File: src/rtl/lcd_spi_pkg.sv
// Shared definitions for the 9-bit LCD SPI link: ST7789 command codes,
// panel resolution defaults and the receiver command-state encoding.
package lcd_spi_pkg;

   localparam int LCD_H_RES = 240;
   localparam int LCD_V_RES = 240;

   localparam logic [7:0] CMD_CASET = 8'h2A;
   localparam logic [7:0] CMD_RASET = 8'h2B;
   localparam logic [7:0] CMD_RAMWR = 8'h2C;

   typedef enum logic [2:0] {
      IDLE,
      CASET,
      RASET,
      RAMWR,
      SKIP
   } lcd_state_t;

endpackage

File: src/rtl/lcd_spi_deser.sv
// Byte deserialiser for the LCD SPI link.
// It resynchronises the pins, detects sclk rises and shifts mosi in MSB first.
// Each complete byte is reported with its dc bit, and a byte cut short by a
// chip-select release is reported as a fragment error.
module lcd_spi_deser #(
   parameter int SYNC_STAGES = 2
) (
   input  logic       i_clk,
   input  logic       i_rst_n,
   input  logic       i_cs,
   input  logic       i_dc,
   input  logic       i_sclk,
   input  logic       i_mosi,
   output logic       o_byteValid,
   output logic [7:0] o_byteData,
   output logic       o_byteDc,
   output logic       o_fragErr
);

   logic [SYNC_STAGES-1:0] r_csSync;
   logic [SYNC_STAGES-1:0] r_dcSync;
   logic [SYNC_STAGES-1:0] r_sclkSync;
   logic [SYNC_STAGES-1:0] r_mosiSync;
   logic                   r_sclkPrev;
   logic                   r_csPrev;
   logic [7:0]             r_sr;
   logic [2:0]             r_bitCnt;
   logic                   r_full;
   logic                   r_dcLat;

   logic w_cs;
   logic w_dc;
   logic w_sclk;
   logic w_mosi;
   logic w_sclkRise;
   logic w_csRise;
   logic w_shift;
   logic w_lastBit;

   assign w_cs       = r_csSync[SYNC_STAGES-1];
   assign w_dc       = r_dcSync[SYNC_STAGES-1];
   assign w_sclk     = r_sclkSync[SYNC_STAGES-1];
   assign w_mosi     = r_mosiSync[SYNC_STAGES-1];
   assign w_sclkRise = w_sclk & ~r_sclkPrev;
   assign w_csRise   = w_cs & ~r_csPrev;
   // A bit is still accepted in the cycle cs rises, so a byte whose last
   // edge coincides with the cs release completes cleanly.
   assign w_shift    = w_sclkRise & (~w_cs | ~r_csPrev);
   assign w_lastBit  = w_shift & (r_bitCnt == 3'd7);

   // Bring the asynchronous pins into the clock domain; cs idles high so the
   // chain resets to 1 and no spurious cs edge appears after reset.
   always_ff @(posedge i_clk or negedge i_rst_n) begin
      if (!i_rst_n) begin
         r_csSync   <= '1;
         r_dcSync   <= '0;
         r_sclkSync <= '0;
         r_mosiSync <= '0;
         r_sclkPrev <= 1'b0;
         r_csPrev   <= 1'b1;
      end else begin
         r_csSync   <= {r_csSync[SYNC_STAGES-2:0], i_cs};
         r_dcSync   <= {r_dcSync[SYNC_STAGES-2:0], i_dc};
         r_sclkSync <= {r_sclkSync[SYNC_STAGES-2:0], i_sclk};
         r_mosiSync <= {r_mosiSync[SYNC_STAGES-2:0], i_mosi};
         r_sclkPrev <= w_sclk;
         r_csPrev   <= w_cs;
      end
   end

   // Shift register and bit counter; a cs rise discards any partial byte and
   // flags it, and a completed byte is presented one cycle after its last bit.
   always_ff @(posedge i_clk or negedge i_rst_n) begin
      if (!i_rst_n) begin
         r_sr        <= '0;
         r_bitCnt    <= '0;
         r_full      <= 1'b0;
         r_dcLat     <= 1'b0;
         o_fragErr   <= 1'b0;
         o_byteValid <= 1'b0;
         o_byteData  <= '0;
         o_byteDc    <= 1'b0;
      end else begin
         r_full <= 1'b0;
         if (w_shift) begin
            r_sr <= {r_sr[6:0], w_mosi};
            if (w_lastBit) begin
               r_full   <= 1'b1;
               r_dcLat  <= w_dc;
               r_bitCnt <= '0;
            end else begin
               r_bitCnt <= r_bitCnt + 3'd1;
            end
         end
         if (w_csRise && !w_lastBit) begin
            r_bitCnt <= '0;
         end
         o_fragErr   <= w_csRise & ~w_lastBit & ((r_bitCnt != 3'd0) | w_shift);
         o_byteValid <= r_full;
         if (r_full) begin
            o_byteData <= r_sr;
            o_byteDc   <= r_dcLat;
         end
      end
   end

endmodule

File: src/rtl/lcd_spi_rx.sv
// Receiver for the ST7789 LCD SPI stream.
// It decodes CASET/RASET/RAMWR and emits every RGB565 pixel with its
// coordinate, so a mirror frame buffer or checker can follow the panel.
module lcd_spi_rx
   import lcd_spi_pkg::*;
#(
   parameter int H_RES       = LCD_H_RES,
   parameter int V_RES       = LCD_V_RES,
   parameter int SYNC_STAGES = 2
) (
   input  logic        sys_clk_50MHz,
   input  logic        sys_rst_n,
   input  logic        lcd_cs,
   input  logic        lcd_dc,
   input  logic        lcd_sclk,
   input  logic        lcd_mosi,
   output logic        byte_valid,
   output logic [7:0]  byte_data,
   output logic        byte_dc,
   output logic        pix_valid,
   output logic [8:0]  pix_x,
   output logic [8:0]  pix_y,
   output logic [15:0] pix_data,
   output logic        frame_done,
   output logic        err
);

   localparam logic [8:0] X_MAX = 9'(H_RES - 1);
   localparam logic [8:0] Y_MAX = 9'(V_RES - 1);

   logic       w_byteValid;
   logic [7:0] w_byteData;
   logic       w_byteDc;
   logic       w_fragErr;
   logic [8:0] w_endVal;
   logic [8:0] w_limit;

   lcd_state_t  r_state, w_stateNext;
   logic [1:0]  r_argCnt, w_argCntNext;
   logic [8:0]  r_argStart, w_argStartNext;
   logic        r_argEndHi, w_argEndHiNext;
   logic [8:0]  r_xs, r_xe, r_ys, r_ye;
   logic [8:0]  w_xsNext, w_xeNext, w_ysNext, w_yeNext;
   logic [8:0]  r_x, r_y, w_xNext, w_yNext;
   logic        r_half, w_halfNext;
   logic [7:0]  r_hi, w_hiNext;
   logic        w_pixValidNext;
   logic [8:0]  w_pixXNext, w_pixYNext;
   logic [15:0] w_pixDataNext;
   logic        w_frameNext;
   logic        w_errNext;

   lcd_spi_deser #(
      .SYNC_STAGES(SYNC_STAGES)
   ) u_deser (
      .i_clk      (sys_clk_50MHz),
      .i_rst_n    (sys_rst_n),
      .i_cs       (lcd_cs),
      .i_dc       (lcd_dc),
      .i_sclk     (lcd_sclk),
      .i_mosi     (lcd_mosi),
      .o_byteValid(w_byteValid),
      .o_byteData (w_byteData),
      .o_byteDc   (w_byteDc),
      .o_fragErr  (w_fragErr)
   );

   assign byte_valid = w_byteValid;
   assign byte_data  = w_byteData;
   assign byte_dc    = w_byteDc;
   assign w_endVal   = {r_argEndHi, w_byteData};
   assign w_limit    = (r_state == RASET) ? Y_MAX : X_MAX;

   // Command state, window, write pointer and registered pixel outputs.
   always_ff @(posedge sys_clk_50MHz or negedge sys_rst_n) begin
      if (!sys_rst_n) begin
         r_state    <= IDLE;
         r_argCnt   <= '0;
         r_argStart <= '0;
         r_argEndHi <= 1'b0;
         r_xs       <= '0;
         r_xe       <= X_MAX;
         r_ys       <= '0;
         r_ye       <= Y_MAX;
         r_x        <= '0;
         r_y        <= '0;
         r_half     <= 1'b0;
         r_hi       <= '0;
         pix_valid  <= 1'b0;
         pix_x      <= '0;
         pix_y      <= '0;
         pix_data   <= '0;
         frame_done <= 1'b0;
         err        <= 1'b0;
      end else begin
         r_state    <= w_stateNext;
         r_argCnt   <= w_argCntNext;
         r_argStart <= w_argStartNext;
         r_argEndHi <= w_argEndHiNext;
         r_xs       <= w_xsNext;
         r_xe       <= w_xeNext;
         r_ys       <= w_ysNext;
         r_ye       <= w_yeNext;
         r_x        <= w_xNext;
         r_y        <= w_yNext;
         r_half     <= w_halfNext;
         r_hi       <= w_hiNext;
         pix_valid  <= w_pixValidNext;
         pix_x      <= w_pixXNext;
         pix_y      <= w_pixYNext;
         pix_data   <= w_pixDataNext;
         frame_done <= w_frameNext;
         err        <= w_errNext;
      end
   end

   // Decode each received byte: commands always restart the state machine,
   // data bytes are window arguments or pixel halves depending on the state.
   always_comb begin
      w_stateNext    = r_state;
      w_argCntNext   = r_argCnt;
      w_argStartNext = r_argStart;
      w_argEndHiNext = r_argEndHi;
      w_xsNext       = r_xs;
      w_xeNext       = r_xe;
      w_ysNext       = r_ys;
      w_yeNext       = r_ye;
      w_xNext        = r_x;
      w_yNext        = r_y;
      w_halfNext     = r_half;
      w_hiNext       = r_hi;
      w_pixValidNext = 1'b0;
      w_pixXNext     = pix_x;
      w_pixYNext     = pix_y;
      w_pixDataNext  = pix_data;
      w_frameNext    = 1'b0;
      w_errNext      = w_fragErr;

      if (w_byteValid) begin
         if (!w_byteDc) begin
            if (r_state == RAMWR && r_half) begin
               w_errNext = 1'b1;
            end
            w_halfNext   = 1'b0;
            w_argCntNext = '0;
            case (w_byteData)
               CMD_CASET: w_stateNext = CASET;
               CMD_RASET: w_stateNext = RASET;
               CMD_RAMWR: begin
                  w_stateNext = RAMWR;
                  w_xNext     = r_xs;
                  w_yNext     = r_ys;
               end
               default:   w_stateNext = SKIP;
            endcase
         end else begin
            case (r_state)
               CASET, RASET: begin
                  w_argCntNext = r_argCnt + 2'd1;
                  case (r_argCnt)
                     2'd0: w_argStartNext[8]   = w_byteData[0];
                     2'd1: w_argStartNext[7:0] = w_byteData;
                     2'd2: w_argEndHiNext      = w_byteData[0];
                     default: begin
                        w_stateNext = IDLE;
                        if (r_argStart > w_endVal || w_endVal > w_limit) begin
                           w_errNext = 1'b1;
                        end else if (r_state == CASET) begin
                           w_xsNext = r_argStart;
                           w_xeNext = w_endVal;
                        end else begin
                           w_ysNext = r_argStart;
                           w_yeNext = w_endVal;
                        end
                     end
                  endcase
               end
               RAMWR: begin
                  if (!r_half) begin
                     w_hiNext   = w_byteData;
                     w_halfNext = 1'b1;
                  end else begin
                     w_halfNext     = 1'b0;
                     w_pixValidNext = 1'b1;
                     w_pixXNext     = r_x;
                     w_pixYNext     = r_y;
                     w_pixDataNext  = {r_hi, w_byteData};
                     if (r_x < r_xe) begin
                        w_xNext = r_x + 9'd1;
                     end else begin
                        w_xNext = r_xs;
                        if (r_y < r_ye) begin
                           w_yNext = r_y + 9'd1;
                        end else begin
                           w_yNext     = r_ys;
                           w_frameNext = 1'b1;
                        end
                     end
                  end
               end
               default: ;
            endcase
         end
      end
   end

endmodule

File: config.mk
export PLATFORM = asap7
export DESIGN_NAME = lcd_spi_rx
export DESIGN_NICKNAME = d
export VERILOG_FILES = /design/src/rtl/lcd_spi_pkg.sv /design/src/rtl/lcd_spi_deser.sv /design/src/rtl/lcd_spi_rx.sv
export SDC_FILE = /design/constraint.sdc
export NUM_CORES = 1
export LEC_CHECK = 0
export BUFFER_PORTS_ARGS = -buffer_cell BUFx2_ASAP7_75t_R
export CORE_AREA = 1 1 13.4 14.9
export CORNER = TC
export CTS_CLUSTER_SIZE = 8
export DETAILED_ROUTE_END_ITERATION = 12
export DIE_AREA = 0 0 14.4 15.9
export PLACE_DENSITY = 0.85
export SYNTH_ARGS = -nofsm -noshare
export SYNTH_HDL_FRONTEND = slang
export SYNTH_HIERARCHICAL = 1
export SYNTH_MINIMUM_KEEP_SIZE = 0
export SYNTH_SLANG_ARGS = --single-unit
File: constraint.sdc
# times in ps, capacitances in fF
create_clock -name sys_clk_50MHz -period 684 [get_ports sys_clk_50MHz]
set_input_delay 136.8 -clock sys_clk_50MHz [delete_from_list [all_inputs] [get_ports sys_clk_50MHz]]
set_output_delay 136.8 -clock sys_clk_50MHz [all_outputs]
set_load 2 [all_outputs]
==> results of run 1 <==
-- stage by stage --
| step | total power [µW] | instances | worst slack, ps | hold slack (ps) | utilization |
|---|---|---|---|---|---|
| 3_5_place_dp | 182 | 986 | 240 | 47.2 | 0.692 |
| 4_1_cts | 423 | 1018 | 242 | 46.9 | 0.723 |
| 6_report | 422 | 1018 | 226 | 46.9 | 0.723 |
| 3_3_place_gp | 182 | 986 | 249 | 46.7 | 0.692 |
| 2_1_floorplan | 175 | 870 | 336 | 46.6 | - |
| 5_1_grt | 433 | 1018 | 214 | 47.1 | 0.723 |
-- path summary, 6_finish.rpt --
check                                            to  slack [ps]                start  cells past startpoint
worst max register to register         pix_data[15]         226     u_deser/o_byteDc                      7
min in group asynchronous               pix_data[7]          77            sys_rst_n                      1
max in group asynchronous                    r_x[8]         457            sys_rst_n                      2
worst min register to register  u_deser/r_dcSync[1]          47  u_deser/r_dcSync[0]                      1
worst min-delay path            u_deser/r_dcSync[1]          47  u_deser/r_dcSync[0]                      1
worst max-delay path                   pix_data[15]         226     u_deser/o_byteDc                      7
-- registers in the layout, indices dropped and copies added, names as in the netlist, 3 cells and up --
signal / count
pix_data: 16
pix_x: 9
pix_y: 9
r_argStart: 9
r_hi: 8
r_state: 3
r_x: 9
r_xe: 9
r_xs: 9
r_y: 9
r_ye: 9
r_ys: 9
u_deser/o_byteData: 8
u_deser/r_bitCnt: 3
u_deser/r_sr: 8
-- layout by cell type, fill, tap and decap left out, types with 3 or more instances in the layout --
cell | Yosys | final
OR2x2 | 10 | 10
OR3x1 | 22 | 22
NOR2x1 | 23 | 23
AOI21x1 | 29 | 29
OR4x1 | 6 | 6
BUFx2 | 24 | 51
OA211x2 | 12 | 12
MAJx2 | 5 | 5
OAI21x1 | 5 | 5
AOI22x1 | 9 | 9
AOI211x1 | 7 | 7
AND5x1 | 3 | 3
BUFx8 | 0 | 3
BUFx10 | 0 | 19
XOR2x2 | 3 | 3
OA21x2 | 64 | 64
DFFASRHQNx1 | 149 | 149
OAI22x1 | 3 | 3
AO22x1 | 3 | 3
NAND2x1 | 66 | 66
TIEHIx1 | 2 | 149
INVx3 | 0 | 5
AND4x1 | 7 | 7
INVx1 | 105 | 105
BUFx3 | 11 | 3
NOR2x2 | 3 | 3
AND3x1 | 13 | 13
AND2x2 | 54 | 54
AO21x1 | 55 | 55
XNOR2x2 | 6 | 6
-- logic make-up after synthesis --
group                    share of synthesized area
flip-flops                                   0.523
adder cells (fa/ha/maj)                    0.00608
AO/OA/AOI/OAI                                0.197
XOR/XNOR                                    0.0166
buffers and inverters                       0.0769
AND/OR/NAND/NOR                              0.180
other                                     0.000810
-- area by class of cell --
type                            count  area, µm²  area share
Multi-Input combinational cell    424       43.1       0.350
Tap cell                          102       2.97      0.0242
Timing Repair Buffer               55       4.08      0.0332
Tie cell                          149       6.52      0.0529
Sequential cell                   149       56.5       0.459
Inverter                          107       4.71      0.0383
Clock inverter                      9      0.773     0.00628
Clock buffer                       23       4.51      0.0366
-- per-layer routing --
| layer | part of all wire | GRT usage | up-vias |
|---|---|---|---|
| M1 | - | - | 2563 |
| M3 | 0.53 | 0.223 | 451 |
| M7 | 0 | 0 | - |
| M4 | 0.10 | 0.0306 | 59 |
| M5 | 0.026 | 0.0274 | 2 |
| M6 | 0.0021 | 0 | 0 |
| M2 | 0.34 | 0.227 | 3829 |
-- where the power goes --
part / internal, µW / switching, µW / leakage [µW] / total (µW)
Combinational: 4.17 / 14.4 / 0.0687 / 18.7
Sequential: 155 / 4.96 / 0.0217 / 160
Clock: 141 / 102 / 0.00756 / 243
==> impl_metrics.py, run 1 <==
metrics = {
    "status": {
        "outcome": "finished clean",
    },
    "clock_tree": {
        "cts_resized": 0,
        "clk_latency_ps": 85,
        "clock-root-buffer": "BUFx4",
        "holdBufCountCts": 0,
        "postCtsSetupRepairBufs": 0,
        "cts_max_path_buffers": 2,
        "numCtsBuffers": 17,
        "path_clk_slew_ps": 16,
        "htree_levels": 4,
        "cts_tree": "done",
        "cts.sinks": 149,
    },
    "worst_setup_path": {
        "crit_path_end_kind": "flop",
        "start_kind": "flop",
        "crit_slowest_cell": "INVx1",
        "crit_path_max_fanout": 41,
        "crit_chain": "INVx1 > NAND2x1 > OR3x1 > BUFx3 > INVx1 > NAND2x1 > OA21x2",
        "path_class": "flop to flop",
        "crit_family": "buffers and inverters",
        "crit_buf_inv": 3,
        "worstPathRequired_ps": 747,
        "crit_arrival_ps": 521,
        "cp_slowest_stage_delay_ps": 125,
    },
    "route": {
        "ant_nets": 0,
        "routed-wl-m4_um": 189,
        "m2_length_um": 635,
        "wirelength_um": 1890,
        "dr.pass1.iters": 4,
        "wl_per_cell_um": 1.85,
        "viasPerCell": 6.78,
        "via_count": 6904,
        "m3_length_um": 1010,
        "drt_drc_violations_left": 0,
        "drt_iter0_markers": 219,
    },
    "synth": {
        "synth_top_area_cell": "DFFASRHQNx1",
        "synth_top_flop_cell": "DFFASRHQNx1",
        "ys_ff_latch": 149,
        "synth_commonest_cells": "DFFASRHQNx1 (149), INVx1 (105), NAND2x1 (66)",
        "yosysMostFrequentCell": "DFFASRHQNx1",
        "ys_seq_area_frac": 0.523,
        "ys_types": 42,
        "syn-cell-area_um2": 108,
        "async_reset_ff_frac": 1.00,
        "synth.yosys.warnings": 33,
        "synth.top_cell.area_share": 0.523,
        "syn_inst": 723,
        "synthTopCellsByArea": "DFFASRHQNx1 (52%), OA21x2 (6.1%), NAND2x1 (5.3%), AO21x1 (4.5%), AND2x2 (4.4%)",
        "syn_area_per_cell_um2": 0.149,
    },
    "die": {
        "die_h_um": 15.9,
        "start_util": 0.634,
        "core_um2": 170,
        "die_area_um2": 229,
        "ios": 53,
        "fp.dieW_um": 14.4,
        "rows": 51,
    },
    "cells_and_area": {
        "layout-drive-gt1-share": 0.278,
        "diodes": 0,
        "nNetsFinal": 909,
        "fill_cells": 784,
        "area_growth_pct": 14.1,
        "final_cell_area_um2": 123,
    },
    "pwr": {
        "power.static_leakage_uw": 0.0980,
        "pwr_density_cell_nw_per_um2": 3430,
        "ir_drop_mv": 1.83,
    },
    "job": {
        "drv_cap": 0,
    },
    "timing": {
        "relSlewSlack": 0.231,
        "finClkSkew_ps": 5.19,
        "fmax_mhz": 2190,
        "fin_tns_setup_ps": 0,
        "final_hold_viol_count": 0,
        "worstMarginPinSlew_ps": 246,
        "grt_setup_unrepaired": "false",
        "maxSlewViolCount": 0,
        "period_needed_ps": 458,
        "post-route-period-util": 0.669,
        "setup_violations": 0,
    },
    "global_routing": {
        "grt_pass1_vias": 6420,
        "grt_max_degree": 72,
        "grt_first_pass_wirelength_um": 3070,
        "grt_usage": 0.104,
        "grt_overflow": 0,
    },
    "placed_design": {
        "routabilityCongestion": 0.567,
        "place_area_um2": 118,
        "hpwl_um": 1350,
        "portBuffers": 52,
    },
    "worst_hold_path": {
        "hp-class": "flop to flop",
    },
}
(Power assumes the default switching activity.)
==> inputs of run 2 (changes only) <==
--- a/config.mk
+++ b/config.mk
@@ -6,12 +6,12 @@
 export NUM_CORES = 1
 export LEC_CHECK = 0
 export BUFFER_PORTS_ARGS = -buffer_cell BUFx2_ASAP7_75t_R
-export CORE_AREA = 1 1 13.4 14.9
+export CORE_AREA = 1 1 14.5 16
 export CORNER = TC
 export CTS_CLUSTER_SIZE = 8
 export DETAILED_ROUTE_END_ITERATION = 12
-export DIE_AREA = 0 0 14.4 15.9
-export PLACE_DENSITY = 0.85
+export DIE_AREA = 0 0 15.5 17
+export PLACE_DENSITY = 0.77
 export SYNTH_ARGS = -nofsm -noshare
 export SYNTH_HDL_FRONTEND = slang
 export SYNTH_HIERARCHICAL = 1
==> constraint.sdc (replaced) <==
# times in ps, capacitances in fF
create_clock -name sys_clk_50MHz -period 400 [get_ports sys_clk_50MHz]
set_input_delay 80 -clock sys_clk_50MHz [delete_from_list [all_inputs] [get_ports sys_clk_50MHz]]
set_output_delay 80 -clock sys_clk_50MHz [all_outputs]
set_load 2 [all_outputs]
==> run 2 against run 1 <==
Against the previous run: clock-buffer cell count decreased by 1; clock power increased by 66%; cell count up 3.6%; die area up 15%; critical path depth increased by 3; sequential power grew 71%; hold slack got worse by 35 ps; sequential share of layout area fell by 0.93 points; highest routed layer unchanged; total power grew 68%.
==> impl_metrics.py, run 2 (synthesized netlist as in run 1, its figures left out) <==
metrics = {
    "route": {
        "highest-signal-layer": "M6",
        "m3_length_um": 996,
        "ant_nets": 0,
        "drt_drc_violations_left": 0,
        "routed-wl-m4_um": 180,
        "via_count": 6968,
        "viasPerCell": 6.60,
        "wirelength_um": 1920,
        "drt_iter0_markers": 206,
        "wl_per_cell_um": 1.82,
        "m2_length_um": 702,
        "dr.pass1.iters": 4,
    },
    "global_routing": {
        "grt_overflow": 0,
        "grt_max_degree": 67,
        "grt_pass1_vias": 6234,
        "grt_usage": 0.0915,
        "grt_first_pass_wirelength_um": 3120,
    },
    "die": {
        "ios": 53,
        "die_h_um": 17,
        "start_util": 0.541,
        "core_um2": 200,
        "rows": 55,
        "fp.dieW_um": 15.5,
        "die_area_um2": 264,
    },
    "worst_setup_path": {
        "worstPathRequired_ps": 463,
        "crit_chain": "INVx1 > BUFx3 > OR3x1 > OR3x1 > OA21x2 > NOR2x2 > BUFx3 > AND2x4 > OA211x2 > AOI21x1",
        "crit_path_end_kind": "flop",
        "start_kind": "flop",
        "crit_buf_inv": 3,
        "crit_slowest_cell": "DFFASRHQNx1",
        "cp_slowest_stage_delay_ps": 55,
        "crit_arrival_ps": 428,
        "crit_family": "simple AND/OR/NAND/NOR gates",
        "crit_path_max_fanout": 11,
        "path_class": "flop to flop",
    },
    "timing": {
        "fmax_mhz": 2740,
        "finClkSkew_ps": 7.28,
        "final_hold_viol_count": 0,
        "setup_violations": 0,
        "holdWs_ps": 11.9,
        "period_needed_ps": 365,
        "grt_setup_unrepaired": "false",
        "relSlewSlack": 0.385,
        "worstMarginPinSlew_ps": 197,
        "fin_tns_setup_ps": 0,
        "post-route-period-util": 0.912,
        "maxSlewViolCount": 0,
    },
    "clock_tree": {
        "cts.sinks": 149,
        "htree_levels": 4,
        "cts_tree": "done",
        "numCtsBuffers": 17,
        "clk_latency_ps": 86,
        "cts_max_path_buffers": 2,
        "cts_resized": 0,
        "path_clk_slew_ps": 16,
        "clock-root-buffer": "BUFx4",
    },
    "cells_and_area": {
        "area_growth_pct": 16.4,
        "final-seq-area_um2": 56.5,
        "layout-drive-gt1-share": 0.301,
        "final_cell_area_um2": 126,
        "multi_input_area_um2": 43.1,
        "top_register": "pix_data",
        "diodes": 0,
        "final_util": 0.629,
        "nNetsFinal": 938,
        "final_cell_mix": "DFFASRHQNx1 (149), TIEHIx1 (149), INVx1 (105)",
        "largest_reg_flops": 16,
        "fill_cells": 1026,
    },
    "placed_design": {
        "hpwl_um": 1400,
        "routabilityCongestion": 0.609,
        "portBuffers": 52,
        "place_area_um2": 120,
    },
    "worst_hold_path": {
        "hp-class": "primary input to flop",
    },
    "status": {
        "outcome": "finished clean",
    },
    "job": {
        "drv_cap": 0,
    },
    "pwr": {
        "ir_drop_mv": 2.96,
        "pwr_density_cell_nw_per_um2": 5650,
        "totalPowerFinal_uw": 710,
        "power.static_leakage_uw": 0.103,
    },
}
==> run 2: area by class of cell <==
cell class                 count  area share
sequential                   149       0.449
inverter                     107      0.0375
tie                          149      0.0519
tap                          110      0.0255
timing repair buffer          84      0.0527
clock inverter                10     0.00661
multi-input combinational    424       0.343
clock buffer                  22      0.0336
==> run 2: worst paths after layout <==
path,startpoint,endpoint,slack (ps),depth (start not counted)
max in group asynchronous,sys_rst_n,r_argStart[0],254,2
hold / removal,lcd_mosi,u_deser/r_mosiSync[0],12,2
setup reg to reg,u_deser/o_byteData[1],r_y[0],35,10
setup / recovery,u_deser/o_byteData[1],r_y[0],35,10
min in group asynchronous,sys_rst_n,r_xs[7],27,1
hold reg to reg,u_deser/r_csSync[0],u_deser/r_csSync[1],47,1
==> run 2: routing by layer <==
metal	global-route usage	up-vias
M7	0	-
M6	0	0
M5	0.0173	2
M4	0.0291	47
M3	0.189	390
M2	0.213	3907
M1	-	2622
==> run 2: where the power goes <==
group	switching (µW)	leakage, µW	internal [µW]
logic	25.0	0.0739	8.44
registers	8.37	0.0217	265
clock network	175	0.00720	228
total	208	0.103	501
==> run 2: metrics by stage <==
step / setup WS, ps / instances
floorplan: 51.9 / 870
global placement: 40.8 / 1019
detailed placement: 40.1 / 1019
CTS: 37.6 / 1055
global route: 23.3 / 1055
finish: 35.3 / 1055
==> run 2: timing repair <==
| action | in CTS | in global routing |
|---|---|---|
| endpoints found under the hold margin | 4 | 0 |
| hold buffers | 4 | 0 |
| setup buffers | 0 | 0 |
==> inputs of run 3 (changes only) <==
--- a/config.mk
+++ b/config.mk
@@ -6,12 +6,12 @@
 export NUM_CORES = 1
 export LEC_CHECK = 0
 export BUFFER_PORTS_ARGS = -buffer_cell BUFx2_ASAP7_75t_R
-export CORE_AREA = 1 1 14.5 16
+export CORE_AREA = 1 1 13.4 14.9
 export CORNER = TC
 export CTS_CLUSTER_SIZE = 8
 export DETAILED_ROUTE_END_ITERATION = 12
-export DIE_AREA = 0 0 15.5 17
-export PLACE_DENSITY = 0.77
+export DIE_AREA = 0 0 14.4 15.9
+export PLACE_DENSITY = 0.85
 export SYNTH_ARGS = -nofsm -noshare
 export SYNTH_HDL_FRONTEND = slang
 export SYNTH_HIERARCHICAL = 1
==> constraint.sdc (replaced) <==
# times in ps, capacitances in fF
create_clock -name sys_clk_50MHz -period 460 [get_ports sys_clk_50MHz]
set_input_delay 92 -clock sys_clk_50MHz [delete_from_list [all_inputs] [get_ports sys_clk_50MHz]]
set_output_delay 92 -clock sys_clk_50MHz [all_outputs]
set_load 2 [all_outputs]
==> run 3 against run 2 <==
Against the previous run: non-clock buffer count fell by 14; core utilization up 10 points; clock power is 14% lower; combinational power down 16%.
==> impl_metrics.py, run 3 (synthesized netlist as in run 1, its figures left out) <==
metrics = {
    "route": {
        "routed-wl-m4_um": 219,
        "dr.pass1.iters": 4,
        "drt_iter0_markers": 185,
        "via_count": 6910,
        "m2_length_um": 629,
        "viasPerCell": 6.70,
        "m3_length_um": 1010,
        "ant_nets": 0,
        "wirelength_um": 1900,
        "wl_per_cell_um": 1.84,
        "drt_drc_violations_left": 0,
    },
    "die": {
        "die_h_um": 15.9,
        "die_area_um2": 229,
        "core_um2": 170,
        "rows": 51,
        "fp.dieW_um": 14.4,
        "ios": 53,
        "start_util": 0.634,
    },
    "timing": {
        "grt_setup_unrepaired": "false",
        "holdWs_ps": 6.81,
        "fin_tns_setup_ps": 0,
        "worstMarginPinSlew_ps": 157,
        "finClkSkew_ps": 5.65,
        "setup_violations": 0,
        "period_needed_ps": 405,
        "final_hold_viol_count": 0,
        "fmax_mhz": 2470,
        "maxSlewViolCount": 0,
        "post-route-period-util": 0.881,
        "relSlewSlack": 0.508,
    },
    "global_routing": {
        "grt_overflow": 0,
        "grt_pass1_vias": 6323,
        "grt_first_pass_wirelength_um": 3090,
        "grt_max_degree": 56,
        "grt_usage": 0.105,
    },
    "placed_design": {
        "routabilityCongestion": 0.567,
        "portBuffers": 52,
        "hpwl_um": 1380,
        "place_area_um2": 119,
    },
    "clock_tree": {
        "cts_resized": 0,
        "htree_levels": 4,
        "cts.sinks": 149,
        "cts_tree": "done",
        "cts_max_path_buffers": 2,
        "clk_latency_ps": 85,
        "numCtsBuffers": 17,
        "clock-root-buffer": "BUFx4",
        "postCtsSetupRepairBufs": 0,
        "holdBufCountCts": 0,
        "path_clk_slew_ps": 17,
    },
    "cells_and_area": {
        "layout-drive-gt1-share": 0.289,
        "area_growth_pct": 15.1,
        "largest_reg_flops": 16,
        "fill_cells": 799,
        "nNetsFinal": 924,
        "final_cell_mix": "DFFASRHQNx1 (149), TIEHIx1 (149), INVx1 (105)",
        "diodes": 0,
        "top_register": "pix_data",
        "final_cell_area_um2": 124,
    },
    "worst_hold_path": {
        "hp-class": "primary input to flop",
    },
    "pwr": {
        "pwr_density_cell_nw_per_um2": 4920,
        "ir_drop_mv": 2.28,
        "power.static_leakage_uw": 0.101,
    },
    "worst_setup_path": {
        "path_class": "flop to flop",
        "crit_path_max_fanout": 17,
        "worstPathRequired_ps": 535,
        "crit_path_end_kind": "flop",
        "start_kind": "flop",
        "crit_arrival_ps": 481,
    },
    "job": {
        "drv_cap": 0,
    },
    "status": {
        "outcome": "finished clean",
    },
}
==> run 3: stage by stage <==
stage                     instances  total power, µW  setup WS, ps   util
after floorplan                 870              260           112      -
after global routing           1032              628          42.3  0.730
after CTS                      1032              613          57.6  0.730
final                          1032              612          54.8  0.730
after detailed placement       1001              271          63.6  0.700
after global placement         1001              271          72.4  0.700
==> run 3: layout make-up <==
type / instances / area [µm²] / share of cell area
clock inverter: 10 / 0.860 / 0.00692
clock buffer: 21 / 4.13 / 0.0332
tie: 149 / 6.52 / 0.0525
multi-input combinational: 424 / 43.1 / 0.347
tap: 102 / 2.97 / 0.0239
timing repair buffer: 70 / 5.51 / 0.0444
inverter: 107 / 4.71 / 0.0379
sequential: 149 / 56.5 / 0.455
==> run 3: worst paths after layout <==
path / startpoint / cells after the start / slack [ps] / endpoint
setup / recovery: u_deser/o_byteData[5] / 9 / 55 / r_y[7]
hold / removal: lcd_mosi / 1 / 7 / u_deser/r_mosiSync[0]
setup reg to reg: u_deser/o_byteData[5] / 9 / 55 / r_y[7]
hold reg to reg: u_deser/r_dcSync[0] / 1 / 44 / u_deser/r_dcSync[1]
max in group asynchronous: sys_rst_n / 2 / 291 / u_deser/r_csSync[1]
min in group asynchronous: sys_rst_n / 1 / 28 / pix_data[6]
==> run 3: critical path, stage by stage, from the launching register on <==
cell,delay (ps)
DFFASRHQNx1,56
INVx1,51
INVx2,13
OR5x1,58
OR3x1,33
OA21x2,24
NOR2x2,44
NAND2x2,39
OR3x1,37
OA211x2,37
==> run 3: layer usage <==
metal | global-route usage | vias up | part of all wire
M7 | 0 | - | 0
M6 | 0 | 0 | 0
M5 | 0.0241 | 0 | 0.022
M4 | 0.0342 | 47 | 0.12
M3 | 0.225 | 423 | 0.53
M2 | 0.231 | 3848 | 0.33
M1 | - | 2592 | -
==> run 3: power by group <==
part,internal (µW),switching [µW]
Sequential,231,7.47
Clock,194,151
Combinational,6.70,21.5
